[src/rtl/mem_port_arbiter_pkg.sv]
// Shared LC-3b type package.
// Holds the machine word type plus the types used by the memory port arbiter:
//   lc3b_word       16-bit datapath word
//   lc3b_mem_wmask  2-bit byte-enable mask
//   lc3b_arb_state  arbiter FSM state (IDLE, SERVE_I, SERVE_D)
//   lc3b_mem_port   identifies an initiator port (PORT_I = fetch, PORT_D = data)
//   rr_pick         round-robin winner selection between the two ports
package lc3b_types;

  typedef logic [15:0] lc3b_word;
  typedef logic [1:0]  lc3b_mem_wmask;

  typedef enum logic [1:0] {
    IDLE,
    SERVE_I,
    SERVE_D
  } lc3b_arb_state;

  typedef enum logic {
    PORT_I,
    PORT_D
  } lc3b_mem_port;

  // Winner for the current request pair. A lone request always wins; on a
  // tie the port that did not win last time goes next. With no request the
  // result is unused.
  function automatic lc3b_mem_port rr_pick(input logic req_i,
                                           input logic req_d,
                                           input lc3b_mem_port last);
    if (req_i && req_d) begin
      return (last == PORT_I) ? PORT_D : PORT_I;
    end
    return req_d ? PORT_D : PORT_I;
  endfunction

endpackage

[src/rtl/mem_port_arbiter_sat_counter.sv]
// Saturating up-counter used for the arbiter performance counters.
// Ports:
//   clk    clock, rising edge
//   rst    asynchronous active-high reset, count -> 0
//   clr    synchronous clear; dominates inc
//   inc    increment request for this cycle
//   count  current count, sticks at all-ones
module sat_counter #(
  parameter int W = 16
) (
  input  logic         clk,
  input  logic         rst,
  input  logic         clr,
  input  logic         inc,
  output logic [W-1:0] count
);

  always_ff @(posedge clk or posedge rst) begin
    if (rst) begin
      count <= '0;
    end else if (clr) begin
      count <= '0;
    end else if (inc && (count != '1)) begin
      count <= count + 1'b1;
    end
  end

endmodule

[src/rtl/mem_port_arbiter.sv]
// Memory port arbiter: serialises the pipeline's instruction-fetch (IF) and
// data (MEM) memory ports onto one downstream pmem port using the same
// read/write/resp handshake, with round-robin arbitration on ties.
// Ports:
//   clk, rst                 clock, asynchronous active-high reset
//   if_*                     IF initiator: read-only request, resp + rdata back
//   mem_*                    MEM initiator: read/write request, resp + rdata back
//   pmem_*                   downstream port; request side is registered,
//                            pmem_resp/pmem_rdata are forwarded combinationally
//   count_clear              synchronous clear of all performance counters
//   i_grant_count            IF grants issued (saturating)
//   d_grant_count            MEM grants issued (saturating)
//   conflict_count           cycles a request was kept waiting (saturating)
module mem_port_arbiter
  import lc3b_types::*;
#(
  parameter int   CNT_W   = 16,
  parameter logic D_FIRST = 1'b1
) (
  input  logic             clk,
  input  logic             rst,

  input  logic [15:0]      if_memaddr,
  input  logic             if_memread,
  input  logic [1:0]       if_mem_byte_enable,
  output logic             if_mem_resp,
  output logic [15:0]      if_mem_rdata,

  input  logic [15:0]      mem_memaddr,
  input  logic             mem_memread,
  input  logic             mem_memwrite,
  input  logic [15:0]      mem_mem_wdata,
  input  logic [1:0]       mem_mem_byte_enable,
  output logic             mem_mem_resp,
  output logic [15:0]      mem_mem_rdata,

  output logic [15:0]      pmem_address,
  output logic             pmem_read,
  output logic             pmem_write,
  output logic [15:0]      pmem_wdata,
  output logic [1:0]       pmem_byte_enable,
  input  logic             pmem_resp,
  input  logic [15:0]      pmem_rdata,

  input  logic             count_clear,
  output logic [CNT_W-1:0] i_grant_count,
  output logic [CNT_W-1:0] d_grant_count,
  output logic [CNT_W-1:0] conflict_count
);

  lc3b_arb_state state, next_state;
  lc3b_mem_port  last_grant;
  lc3b_mem_port  winner;

  logic req_i, req_d;
  logic grant;
  logic done;
  logic inc_i, inc_d, inc_conflict;

  always_comb begin
    req_i        = if_memread;
    req_d        = mem_memread | mem_memwrite;
    winner       = rr_pick(req_i, req_d, last_grant);
    grant        = 1'b0;
    done         = 1'b0;
    inc_i        = 1'b0;
    inc_d        = 1'b0;
    inc_conflict = 1'b0;
    next_state   = state;
    if_mem_resp   = 1'b0;
    if_mem_rdata  = '0;
    mem_mem_resp  = 1'b0;
    mem_mem_rdata = '0;

    unique case (state)
      IDLE: begin
        // pmem_resp is deliberately ignored here: no transaction is owned.
        if (req_i || req_d) begin
          grant        = 1'b1;
          inc_i        = (winner == PORT_I);
          inc_d        = (winner == PORT_D);
          inc_conflict = req_i && req_d;
          next_state   = (winner == PORT_D) ? SERVE_D : SERVE_I;
        end
      end
      SERVE_I: begin
        inc_conflict = req_d;
        if (pmem_resp) begin
          done         = 1'b1;
          if_mem_resp  = 1'b1;
          if_mem_rdata = pmem_rdata;
          next_state   = IDLE;
        end
      end
      SERVE_D: begin
        inc_conflict = req_i;
        if (pmem_resp) begin
          done          = 1'b1;
          mem_mem_resp  = 1'b1;
          mem_mem_rdata = pmem_rdata;
          next_state    = IDLE;
        end
      end
      default: begin
        next_state = IDLE;
      end
    endcase
  end

  always_ff @(posedge clk or posedge rst) begin
    if (rst) begin
      state      <= IDLE;
      // Seeding last_grant with the opposite port makes D_FIRST's port win
      // the first tie.
      last_grant <= D_FIRST ? PORT_I : PORT_D;
    end else begin
      state <= next_state;
      if (grant) begin
        last_grant <= winner;
      end
    end
  end

  // Downstream request registers: loaded on grant, held through the serve
  // phase, request strobes dropped on the completing edge.
  always_ff @(posedge clk or posedge rst) begin
    if (rst) begin
      pmem_address     <= '0;
      pmem_read        <= 1'b0;
      pmem_write       <= 1'b0;
      pmem_wdata       <= '0;
      pmem_byte_enable <= '0;
    end else if (grant) begin
      if (winner == PORT_D) begin
        pmem_address     <= mem_memaddr;
        pmem_byte_enable <= mem_mem_byte_enable;
        pmem_wdata       <= mem_mem_wdata;
        // A simultaneous read+write request is treated as a write.
        pmem_write       <= mem_memwrite;
        pmem_read        <= ~mem_memwrite;
      end else begin
        pmem_address     <= if_memaddr;
        pmem_byte_enable <= if_mem_byte_enable;
        pmem_read        <= 1'b1;
        pmem_write       <= 1'b0;
      end
    end else if (done) begin
      pmem_read  <= 1'b0;
      pmem_write <= 1'b0;
    end
  end

  sat_counter #(.W(CNT_W)) u_i_grant_cnt (
    .clk   (clk),
    .rst   (rst),
    .clr   (count_clear),
    .inc   (inc_i),
    .count (i_grant_count)
  );

  sat_counter #(.W(CNT_W)) u_d_grant_cnt (
    .clk   (clk),
    .rst   (rst),
    .clr   (count_clear),
    .inc   (inc_d),
    .count (d_grant_count)
  );

  sat_counter #(.W(CNT_W)) u_conflict_cnt (
    .clk   (clk),
    .rst   (rst),
    .clr   (count_clear),
    .inc   (inc_conflict),
    .count (conflict_count)
  );

endmodule

[config.mk]
export PLATFORM = ihp-sg13g2
export DESIGN_NAME = mem_port_arbiter
export DESIGN_NICKNAME = d
export VERILOG_FILES = /design/src/rtl/mem_port_arbiter_pkg.sv /design/src/rtl/mem_port_arbiter_sat_counter.sv /design/src/rtl/mem_port_arbiter.sv
export SDC_FILE = /design/constraint.sdc
export NUM_CORES = 1
export LEC_CHECK = 0
export BUFFER_PORTS_ARGS = -buffer_cell sg13g2_buf_2
export CAP_MARGIN = 0
export CORE_MARGIN = 20
export CORE_UTILIZATION = 40
export CTS_BUF_LIST = sg13g2_buf_4
export DETAILED_ROUTE_END_ITERATION = 10
export PLACE_DENSITY_LB_ADDON = 0.08
export REMOVE_ABC_BUFFERS = 1
export SETUP_SLACK_MARGIN = 0.2
export SYNTH_ARGS = -nofsm -noshare
export SYNTH_HDL_FRONTEND = slang
export SYNTH_HIERARCHICAL = 1
export SYNTH_SLANG_ARGS = --single-unit
[constraint.sdc]
create_clock -name clk -period 2.3 [get_ports clk]
set_clock_uncertainty 0.2 [all_clocks]
set_input_delay 0.115 -clock clk [delete_from_list [all_inputs] [get_ports clk]]
set_output_delay 0.115 -clock clk [all_outputs]
set_load 0.01 [all_outputs]
==> results of run 1 <==
==> cell families (layout without fill, tap and decap cells) <==
family	Yosys count	count (layout)	synth area share (%)
multiplexers	62	62	13.8
buffers and inverters	47	339	4.61
flip-flops	87	87	51.4
AO/OA/AOI/OAI	52	52	5.88
AND/OR/NAND/NOR	207	207	24.4
==> cells in the mapped netlist <==
library cell / n
buf_8: 3
and4_1: 9
nand2b_1: 1
o21ai_1: 11
nor3_1: 46
or3_1: 1
buf_1: 10
nand2_1: 17
nor2b_1: 13
a21oi_1: 38
nand3_1: 16
nor2_2: 2
nor4_2: 6
mux2_1: 53
nand3b_1: 4
nand2b_2: 1
and2_1: 34
nor3_2: 1
dfrbpq_1: 87
a221oi_1: 3
or4_2: 3
nor2_1: 31
nand4_1: 15
and3_1: 6
mux2_2: 9
inv_1: 29
buf_2: 4
nand2_2: 1
buf_16: 1
==> flip-flops by register name, indices dropped and copies added, names as in the netlist <==
name                  cells
pmem_address             16
pmem_wdata               16
u_conflict_cnt/count     16
u_d_grant_cnt/count      16
u_i_grant_cnt/count      16
pmem_byte_enable          2
state                     2
last_grant                1
pmem_read                 1
pmem_write                1
==> routing by layer <==
layer   part of all wire [%]  vias to the layer above  global-route usage (%)  wire, um
Metal5                     0                        -                       0         0
Metal4                   1.5                        0                  0.0804       317
Metal1                     -                     2252                       -         -
Metal3                    41                       63                    12.2      8790
Metal2                    57                     2056                    22.7     12200
==> final timing paths <==
check	from	endpoint	slack, ns	depth (start not counted)
setup / recovery	mem_memwrite	pmem_byte_enable[1]	0.35	9
hold / removal	mem_memread	pmem_address[6]	0.08	4
setup reg to reg	state[0]	u_conflict_cnt/count[14]	0.47	7
hold reg to reg	pmem_write	pmem_write	0.10	2
max in group asynchronous	rst	pmem_byte_enable[0]	0.96	5
min in group asynchronous	rst	u_i_grant_cnt/count[7]	0.27	3
==> metrics by stage <==
| stage | std cells | area (um^2) | worst slack [ns] | hold WS, ns | TNS [ns] |
|---|---|---|---|---|---|
| floorplan | 437 | 8070 | -0.146 | -0.0323 | -0.737 |
| global placement | 662 | 10100 | 0.524 | 0.0838 | 0 |
| detailed placement | 662 | 10100 | 0.482 | 0.0840 | 0 |
| CTS | 747 | 11300 | 0.381 | 0.0697 | 0 |
| global route | 747 | 11300 | 0.257 | 0.0583 | 0 |
| finish | 747 | 11300 | 0.352 | 0.0769 | 0 |
==> worst min-delay path, delay by kind of cell <==
| family | cells | cell delay [ns] |
|---|---|---|
| simple gates | 2 | 0.23 |
| mux | 1 | 0.13 |
| buf+inv | 1 | 0.06 |
==> power groups by stage <==
| stage | sequential (mW) | clock, mW | combinational, mW |
|---|---|---|---|
| after floorplan | 2.76 | 0 | 0.622 |
| after detailed placement | 2.72 | 0 | 1.23 |
| final | 2.70 | 0.635 | 1.33 |
| after global routing | 2.72 | 0.713 | 1.44 |
| after CTS | 2.69 | 0.651 | 1.34 |
| after global placement | 2.71 | 0 | 1.23 |
==> area by class of cell <==
class,instances,area (um^2),share of cell area [%]
Inverter,29,158,1.40
Clock inverter,9,49.0,0.433
Clock buffer,17,247,2.18
Multi-Input combinational cell,321,3650,32.3
Timing Repair Buffer,284,2950,26.0
Sequential cell,87,4260,37.7
==> timing repair <==
| item | 4_1_cts | 5_1_grt |
|---|---|---|
| setup buffers | 0 | 0 |
| hold buffers | 59 | 0 |
| hold endpoints to repair | 47 | 0 |
==> impl_metrics.csv, run 1 <==
group,metric,value,unit
sta,rsz0062_at_grt,"no",
worst_setup_path,startpoint_type,"input port",
sta,post-route-period-util,84.7,%
worst_setup_path,cp_max_fo,7,
run_status,status,"complete, but fails checks",
floorplanning,fp-row-count,37,
power_and_ir_drop,powerDensity,412,mW/mm^2
global_routing,antenna_found_initial,0,
cells_and_area,n_fill_cell,1091,
clock_tree,clock-sinks,87,
clock_tree,cts_root_buf,"buf_4",
sta,drv_fanout,1,
power_and_ir_drop,p_int,3.58,mW
placement,place_congestion,0.568,
worst_setup_path,endpoint_kind,"register",
drt,first_pass_iters,5,
drt,viasPerCell,5.85,
yosys,yosys.cell_types.count,29,
worst_setup_path,slowest_delay,0.39,ns
floorplanning,die_w,184,um
power_and_ir_drop,p_seq_share,57.8,%
sta,relSlewSlack,86.7,%
clock_tree,path_clk_slew,0.05,ns
sta,worstMarginPinSlew,0.332,ns
worst_setup_path,crit_slowest_cell,"dlygate4sd3_1",
clock_tree,cts_tree,"built",
global_routing,grt_usage,8.45,%
floorplanning,die_h,184,um
yosys,yosysSeqAreaShare,51.4,%
global_routing,grt_pass1_vias,4487,
drt,routedWlPerCell,28.6,um
placement,place_hpwl,16100,um
yosys,syn-cell-area,0.00830,mm^2
hold_path,hold_path.class,"in -> reg",
yosys,syn_inst,455,
drt,route.detailed.drc,0,
sta,setup_viol,0,
power_and_ir_drop,switching_power,1.08,mW
floorplanning,start_util,41.3,%
cells_and_area,antennaDiodeCount,0,
clock_tree,clockBufferDepth,2,
yosys,synth_top_area_cell,"dfrbpq_1",
sta,drv_slew,0,
yosys,avgSynthCellArea,18.2,um^2
power_and_ir_drop,p_sw_share,23.2,%
floorplanning,num_io_pins,193,
placement,port-buffer-count,192,
cells_and_area,final_cell_mix,"buf_2, dfrbpq_1, dlygate4sd3_1",
power_and_ir_drop,p_total,4.66,mW
worst_setup_path,required,2.28,ns
job,cap_viol_max_count,0,
global_routing,globalRoute.totalOverflow,0,
yosys,ys_warn_count,6,
worst_setup_path,critPathArrivalTime,1.92,ns
power_and_ir_drop,peakVddDrop,3470,uV
global_routing,grt_max_degree,17,
yosys,yosys-top-cells-area,"dfrbpq_1, mux2_1, nor3_1",
cells_and_area,final_nets,815,
power_and_ir_drop,power.share.clock,13.6,%
clock_tree,cts_made_buffers,17,
yosys,yosysTopAreaCellShare,51.4,%
floorplanning,fp.coreArea,0.0201,mm^2
drt,via_count,4371,
power_and_ir_drop,p_leak,623,nW
global_routing,grt_first_pass_wirelength,32300,um
cells_and_area,final_core_util,56.4,%
yosys,ys_ff_latch,87,
drt,dr.first_iter.drc_count,160,
clock_tree,insertion_delay,0.28,ns
cells_and_area,drive_above_1_share,31.2,%
drt,wirelength,21300,um
clock_tree,cts_resized,0,
cells_and_area,syn_to_final_growth,36.4,%
cells_and_area,final_common_cell,"buf_2",
sta,hold_viol_final,0,
clock_tree,h-tree-depth,4,
worst_setup_path,cp.buffers_inverters,5,
floorplanning,taps,0,
worst_setup_path,crit_type,"in -> reg",
run_status,violations,"max-fanout violations",
sta,max_freq,513,MHz
power_and_ir_drop,p_comb_share,28.6,%
worst_setup_path,cp_top_family,"buffers and inverters",
drt,postRouteAntennaNets,0,
worst_setup_path,crit_chain,"dlygate4sd3_1 > buf_2 > nor2_2 > nand2b_2 > buf_1 > buf_1 > mux2_1 > dlygate4sd3_1 > mux2_1",
floorplanning,dieArea,0.0339,mm^2
sta,finalCriticalPeriod,1.95,ns
Power figures use the tool's default switching activity.
==> inputs of run 2 (changes only) <==
ABC_AREA = 1   (was unset)
clock period = 2 ns   (was 2.3 ns; I/O delays follow)
==> run 2 against run 1 <==
The run still ends with max-fanout violations unresolved. Clock-buffer cell count did not move. Worst hold slack improved by 0.020 ns. Register-to-register slack got worse by 0.38 ns. Sequential power rose by 17%. Largest power group unchanged.
==> impl_metrics.csv, run 2 <==
group,metric,value,unit
yosys,yosysMostFrequentCell,"nand2_1",
yosys,yosys-top-cells-area,"dfrbpq_1, nand2_1, nand3_1",
sta,post-route-period-util,95.5,%
placement,place_congestion,0.585,
cells_and_area,fin_cells,1068,
clock_tree,insertion_delay,0.30,ns
hold_path,hold_depth,2,
sta,relSlewSlack,89.5,%
power_and_ir_drop,p_leak,606,nW
worst_setup_path,crit_type,"reg -> reg",
drt,via_count,5601,
worst_setup_path,required,1.99,ns
drt,postRouteAntennaNets,0,
run_status,violations,"max-fanout violations",
clock_tree,cts_root_buf,"buf_4",
yosys,ys_warn_count,6,
sta,hold-worst-slack,0.0973,ns
drt,dr_wl_metal3,9660,um
drt,wirelength_metal2,14000,um
cells_and_area,final_nets,1136,
sta,finalCriticalPeriod,1.91,ns
drt,viasPerCell,5.24,
global_routing,globalRoute.totalOverflow,0,
yosys,synth_top_area_cell,"dfrbpq_1",
placement,place_hpwl,17900,um
worst_setup_path,critPathArrivalTime,1.89,ns
global_routing,antenna_found_initial,0,
placement,port-buffer-count,192,
cells_and_area,antennaDiodeCount,0,
clock_tree,cts_made_buffers,17,
yosys,yosysSeqAreaShare,47.7,%
floorplanning,fp-row-count,38,
floorplanning,num_io_pins,193,
sta,setup_viol,0,
clock_tree,h-tree-depth,4,
floorplanning,die_h,189,um
worst_setup_path,rr_startpoint,"u_i_grant_cnt/count[0]",
drt,wirelength,24300,um
hold_path,whs_endpoint,"pmem_address[12]",
yosys,synth.top_cells.by_count,"nand2_1, inv_1, nand3_1, dfrbpq_1, nor2_1",
yosys,yosys.cell_types.count,22,
sta,drv_slew,0,
worst_setup_path,endpoint_kind,"register",
cells_and_area,final_cell_mix,"buf_2, inv_1, buf_1",
floorplanning,dieArea,0.0359,mm^2
cells_and_area,n_fill_cell,1145,
global_routing,grt_max_degree,17,
sta,drv_fanout,1,
drt,route.detailed.drc,0,
worst_setup_path,reg2reg_to,"u_i_grant_cnt/count[3]",
clock_tree,clock-sinks,87,
sta,max_freq,524,MHz
sta,rsz0062_at_grt,"yes",
cells_and_area,drive_above_1_share,30.1,%
sta,worstMarginPinSlew,0.262,ns
global_routing,grt_pass1_vias,5486,
floorplanning,taps,0,
clock_tree,path_clk_slew,0.05,ns
drt,first_pass_iters,4,
yosys,syn-cell-area,0.00893,mm^2
yosys,ys.flop_type,"dfrbpq_1",
power_and_ir_drop,peakVddDrop,6210,uV
job,cap_viol_max_count,0,
power_and_ir_drop,powerDensity,445,mW/mm^2
hold_path,hp-start,"pmem_address[12]",
worst_setup_path,startpoint_type,"register",
cells_and_area,final_core_util,61.1,%
clock_tree,cts_tree,"built",
yosys,syn_inst,681,
drt,metal4_wirelength,648,um
floorplanning,fp.coreArea,0.0214,mm^2
run_status,status,"complete, but fails checks",
cells_and_area,syn_to_final_growth,46.4,%
yosys,ys_ff_latch,87,
sta,hold_viol_final,0,
hold_path,hold_path.class,"reg -> reg",
worst_setup_path,cp_max_fo,2,
drt,dr.first_iter.drc_count,296,
floorplanning,start_util,41.8,%
worst_setup_path,reg2reg_depth,21,
drt,routedWlPerCell,22.8,um
floorplanning,die_w,189,um
yosys,yosysTopAreaCellShare,47.7,%
clock_tree,clockBufferDepth,2,
global_routing,grt_usage,8.84,%
placement,placed_cells,916,
yosys,avgSynthCellArea,13.1,um^2
cells_and_area,final_common_cell,"buf_2",
global_routing,grt_first_pass_wirelength,36600,um
worst_setup_path,reg2reg_slack,0.09,ns
## run 2: what timing repair did
action                     4_1_cts  5_1_grt
setup endpoints to repair       46       54
hold endpoints to repair        50        0
resized for setup               19       76
setup buffers                   35       32
hold buffers                    59        0
gates cloned                     0        0
pin swaps                       14       17
## run 2: worst max path at each step
stage / start / to / slack [ns] / depth (start not counted)
finish: u_i_grant_cnt/count[0] / u_i_grant_cnt/count[3] / 0.09 / 21
global route: u_i_grant_cnt/count[0] / u_i_grant_cnt/count[3] / -0.03 / 21
CTS: u_i_grant_cnt/count[0] / u_i_grant_cnt/count[1] / 0.19 / 12
detailed placement: u_i_grant_cnt/count[0] / u_i_grant_cnt/count[1] / -0.06 / 12
global placement: u_i_grant_cnt/count[0] / u_i_grant_cnt/count[8] / 0.02 / 12
floorplan: last_grant / u_d_grant_cnt/count[10] / -0.02 / 7
## run 2: area by class of cell
| cell class | instances | area, um^2 | area share, % |
|---|---|---|---|
| clock buffers | 17 | 247 | 1.89 |
| inverters | 110 | 610 | 4.67 |
| multi-input cells | 458 | 4040 | 30.9 |
| clock inverters | 9 | 49.0 | 0.375 |
| repair buffers | 387 | 3830 | 29.3 |
| flip-flops and latches | 87 | 4280 | 32.8 |
## run 2: report_power, final
group	internal, mW	switching, mW
sequential	2.98	0.168
combinational	0.885	1.06
clock	0.324	0.404
## run 2: logic make-up after synthesis
group	count (synthesis)	synth area share [%]
XOR/XNOR	1	0.163
buffers and inverters	136	9.29
flip-flops	87	47.7
AND/OR/NAND/NOR	426	39.6
AO/OA/AOI/OAI	31	3.21
## run 2: per-layer routing
layer   track usage [%]  share of wire (%)  vias to the layer above
Metal5                0              0.049                        -
Metal4            0.409                2.7                        6
Metal3             12.9                 40                      116
Metal2             23.3                 58                     2506
Metal1                -                  -                     2973
## run 2: critical path, cell delays in order (launching register included)
cell      delay (ns)
dfrbpq_2        0.20
nand2_2         0.05
buf_1           0.08
buf_1           0.06
buf_1           0.06
buf_1           0.07
buf_1           0.06
buf_1           0.06
buf_1           0.06
buf_1           0.07
buf_1           0.07
buf_1           0.07
buf_1           0.06
buf_1           0.07
buf_1           0.06
buf_1           0.06
buf_1           0.07
nor2_1          0.09
nor2_1          0.05
nor3_1          0.08
nand2_1         0.07
nand2_1         0.04
## run 2: per-stage QoR
stage	setup TNS, ns	power [mW]	setup slack [ns]	cell area [um^2]
finish	0	5.82	0.0908	13100
global route	-0.0282	6.14	-0.0268	13100
CTS	0	5.72	0.189	12500
detailed placement	-0.267	4.79	-0.0632	11000
global placement	0	4.75	0.0160	11000
floorplan	-0.224	3.94	-0.0160	8700
==> inputs of run 3 (changes only) <==
CORE_MARGIN = unset   (was 20)
GPL_TIMING_DRIVEN = 0   (was unset)
==> run 3 against run 2 <==
The flow finishes with violations (max-fanout violations, negative setup slack). Cell area rose by 9.7%. Non-clock buffer count rose by 101. Critical path depth rose by 5. Sequential cell count did not move. Largest cell class is now buffers. Largest power group unchanged. Highest routed layer unchanged.
==> impl_metrics.csv, run 3 (same netlist as run 2, synthesis figures left out) <==
group,metric,value,unit
global_routing,antenna_found_initial,0,
drt,postRouteAntennaNets,0,
power_and_ir_drop,p_leak,587,nW
sta,drv_slew,0,
sta,finalCriticalPeriod,2.34,ns
run_status,status,"complete, but fails checks",
worst_setup_path,cp_max_fo,2,
power_and_ir_drop,power.share.clock,11.6,%
worst_setup_path,endpoint_kind,"register",
placement,place_hpwl,17700,um
floorplanning,die_h,184,um
floorplanning,start_util,40.7,%
global_routing,grt_usage,10.6,%
sta,post-route-period-util,117,%
sta,hold-worst-slack,0.0172,ns
drt,dr.first_iter.drc_count,466,
cells_and_area,drive_above_1_share,33.8,%
cells_and_area,final_nets,1237,
worst_setup_path,critPathArrivalTime,2.32,ns
global_routing,grt_pass1_vias,5981,
sta,worstMarginPinSlew,0.261,ns
power_and_ir_drop,p_comb_share,38.7,%
floorplanning,num_io_pins,193,
drt,first_pass_iters,4,
floorplanning,fp.coreArea,0.0219,mm^2
sta,drv_fanout,1,
clock_tree,clock-sinks,87,
cells_and_area,final_core_util,65.4,%
placement,port-buffer-count,192,
clock_tree,clockBufferDepth,2,
cells_and_area,regArea,0.00428,mm^2
cells_and_area,n_fill_cell,1090,
cells_and_area,syn_to_final_growth,60.6,%
drt,wirelength_metal2,15600,um
floorplanning,dieArea,0.0340,mm^2
power_and_ir_drop,p_sw_share,27.8,%
hold_path,hp-start,"if_memread",
sta,relSlewSlack,89.6,%
sta,setup_viol,31,
power_and_ir_drop,powerDensity,441,mW/mm^2
clock_tree,path_clk_slew,0.05,ns
placement,placed_area,0.0109,mm^2
power_and_ir_drop,peakVddDrop,23600,uV
drt,route.detailed.drc,0,
drt,viasPerCell,5.33,
clock_tree,insertion_delay,0.30,ns
clock_tree,cts_tree,"built",
floorplanning,die_w,184,um
power_and_ir_drop,p_seq_share,49.7,%
worst_setup_path,rr_startpoint,"u_d_grant_cnt/count[0]",
clock_tree,cts_made_buffers,17,
job,cap_viol_max_count,0,
clock_tree,h-tree-depth,4,
global_routing,grt_max_degree,17,
hold_path,hold_path.class,"in -> reg",
cells_and_area,final_common_cell,"buf_2",
drt,metal4_wirelength,1860,um
worst_setup_path,startpoint_type,"register",
cells_and_area,final_cell_mix,"buf_2, buf_1, inv_1",
worst_setup_path,required,1.98,ns
power_and_ir_drop,switching_power,1.76,mW
drt,wirelength,27900,um
worst_setup_path,reg2reg_depth,26,
drt,dr_wl_metal3,10400,um
hold_path,whs_endpoint,"pmem_address[5]",
floorplanning,fp-row-count,39,
cells_and_area,antennaDiodeCount,0,
cells_and_area,multi_input_area,0.00420,mm^2
hold_path,hold_depth,7,
placement,place_congestion,0.563,
sta,fin_ws,-0.341,ns
drt,routedWlPerCell,23.8,um
cells_and_area,finalInstanceArea,0.0143,mm^2
power_and_ir_drop,p_int,4.56,mW
floorplanning,taps,0,
clock_tree,cts_root_buf,"buf_4",
worst_setup_path,reg2reg_to,"u_d_grant_cnt/count[3]",
sta,max_freq,427,MHz
global_routing,grt_first_pass_wirelength,41100,um
run_status,violations,"max-fanout violations, negative setup slack",
drt,via_count,6228,
sta,hold_viol_final,0,
worst_setup_path,reg2reg_slack,-0.34,ns
worst_setup_path,crit_type,"reg -> reg",
global_routing,globalRoute.totalOverflow,0,
sta,rsz0062_at_grt,"yes",
## run 3: cell types whose count changed in the layout (fill, tap and decap cells not counted), sizes merged
cell	before	now
buf	345	445
dlygate4sd3	59	60
## run 3: how the worst max path moves through the flow
| stage | startpoint | end | slack [ns] |
|---|---|---|---|
| 5_1_grt | u_d_grant_cnt/count[0] | u_d_grant_cnt/count[3] | -0.42 |
| 3_3_place_gp | if_memread | u_d_grant_cnt/count[2] | -0.72 |
| 4_1_cts | u_d_grant_cnt/count[0] | u_d_grant_cnt/count[0] | -0.06 |
| 3_5_place_dp | u_i_grant_cnt/count[0] | u_i_grant_cnt/count[3] | -0.58 |
| 6_report | u_d_grant_cnt/count[0] | u_d_grant_cnt/count[3] | -0.34 |
| 2_1_floorplan | last_grant | u_d_grant_cnt/count[10] | -0.02 |
## run 3: metrics by stage
stage	setup slack (ns)	total power [mW]	setup TNS, ns	std cells
after floorplan	-0.0160	3.94	-0.224	655
after global placement	-0.722	4.63	-19.38	847
after detailed placement	-0.584	4.79	-21.92	912
after CTS	-0.0559	6.22	-0.433	1139
after global routing	-0.419	6.66	-11.45	1169
final	-0.341	6.32	-5.47	1169
## run 3: repair_timing
item | CTS | global route
setup endpoints to repair | 55 | 65
resized for setup | 122 | 77
pin swaps | 35 | 37
hold endpoints to repair | 42 | 0
hold buffers | 60 | 0
setup buffers | 141 | 30
## run 3: layout make-up
type	instances	share of cell area, %
clock inverter	9	0.342
timing repair buffer	488	34.5
inverter	110	4.28
sequential	87	29.9
clock buffer	17	1.72
multi-input combinational	458	29.3
## run 3: power by group through the flow
stage               clock [mW]  combinational [mW]  sequential, mW
detailed placement           0                1.61            3.18
CTS                      0.757                2.33            3.14
global route             0.832                2.66            3.17
floorplan                    0               0.711            3.23
finish                   0.734                2.45            3.14
global placement             0                1.45            3.18
## run 3: routing by layer
metal	share of wire, %	track usage [%]	vias up
Metal1	-	-	3181
Metal2	56	29.2	2781
Metal3	37	14.3	264
Metal4	6.7	0.781	2
Metal5	0.032	0	-
## run 3: worst max-delay path, stage by stage, from the launching register on
cell      delay (ns)
dfrbpq_2        0.20
nand2_2         0.06
buf_2           0.08
buf_1           0.06
buf_1           0.06
buf_1           0.06
buf_1           0.06
buf_1           0.06
buf_1           0.06
buf_1           0.07
buf_1           0.07
buf_1           0.06
buf_2           0.08
buf_2           0.07
buf_2           0.07
buf_1           0.06
buf_1           0.08
buf_2           0.09
buf_1           0.07
buf_1           0.07
buf_2           0.08
buf_8           0.08
nor2_2          0.08
nor2_2          0.05
nor3_2          0.08
nand2_1         0.09
nand2_1         0.06
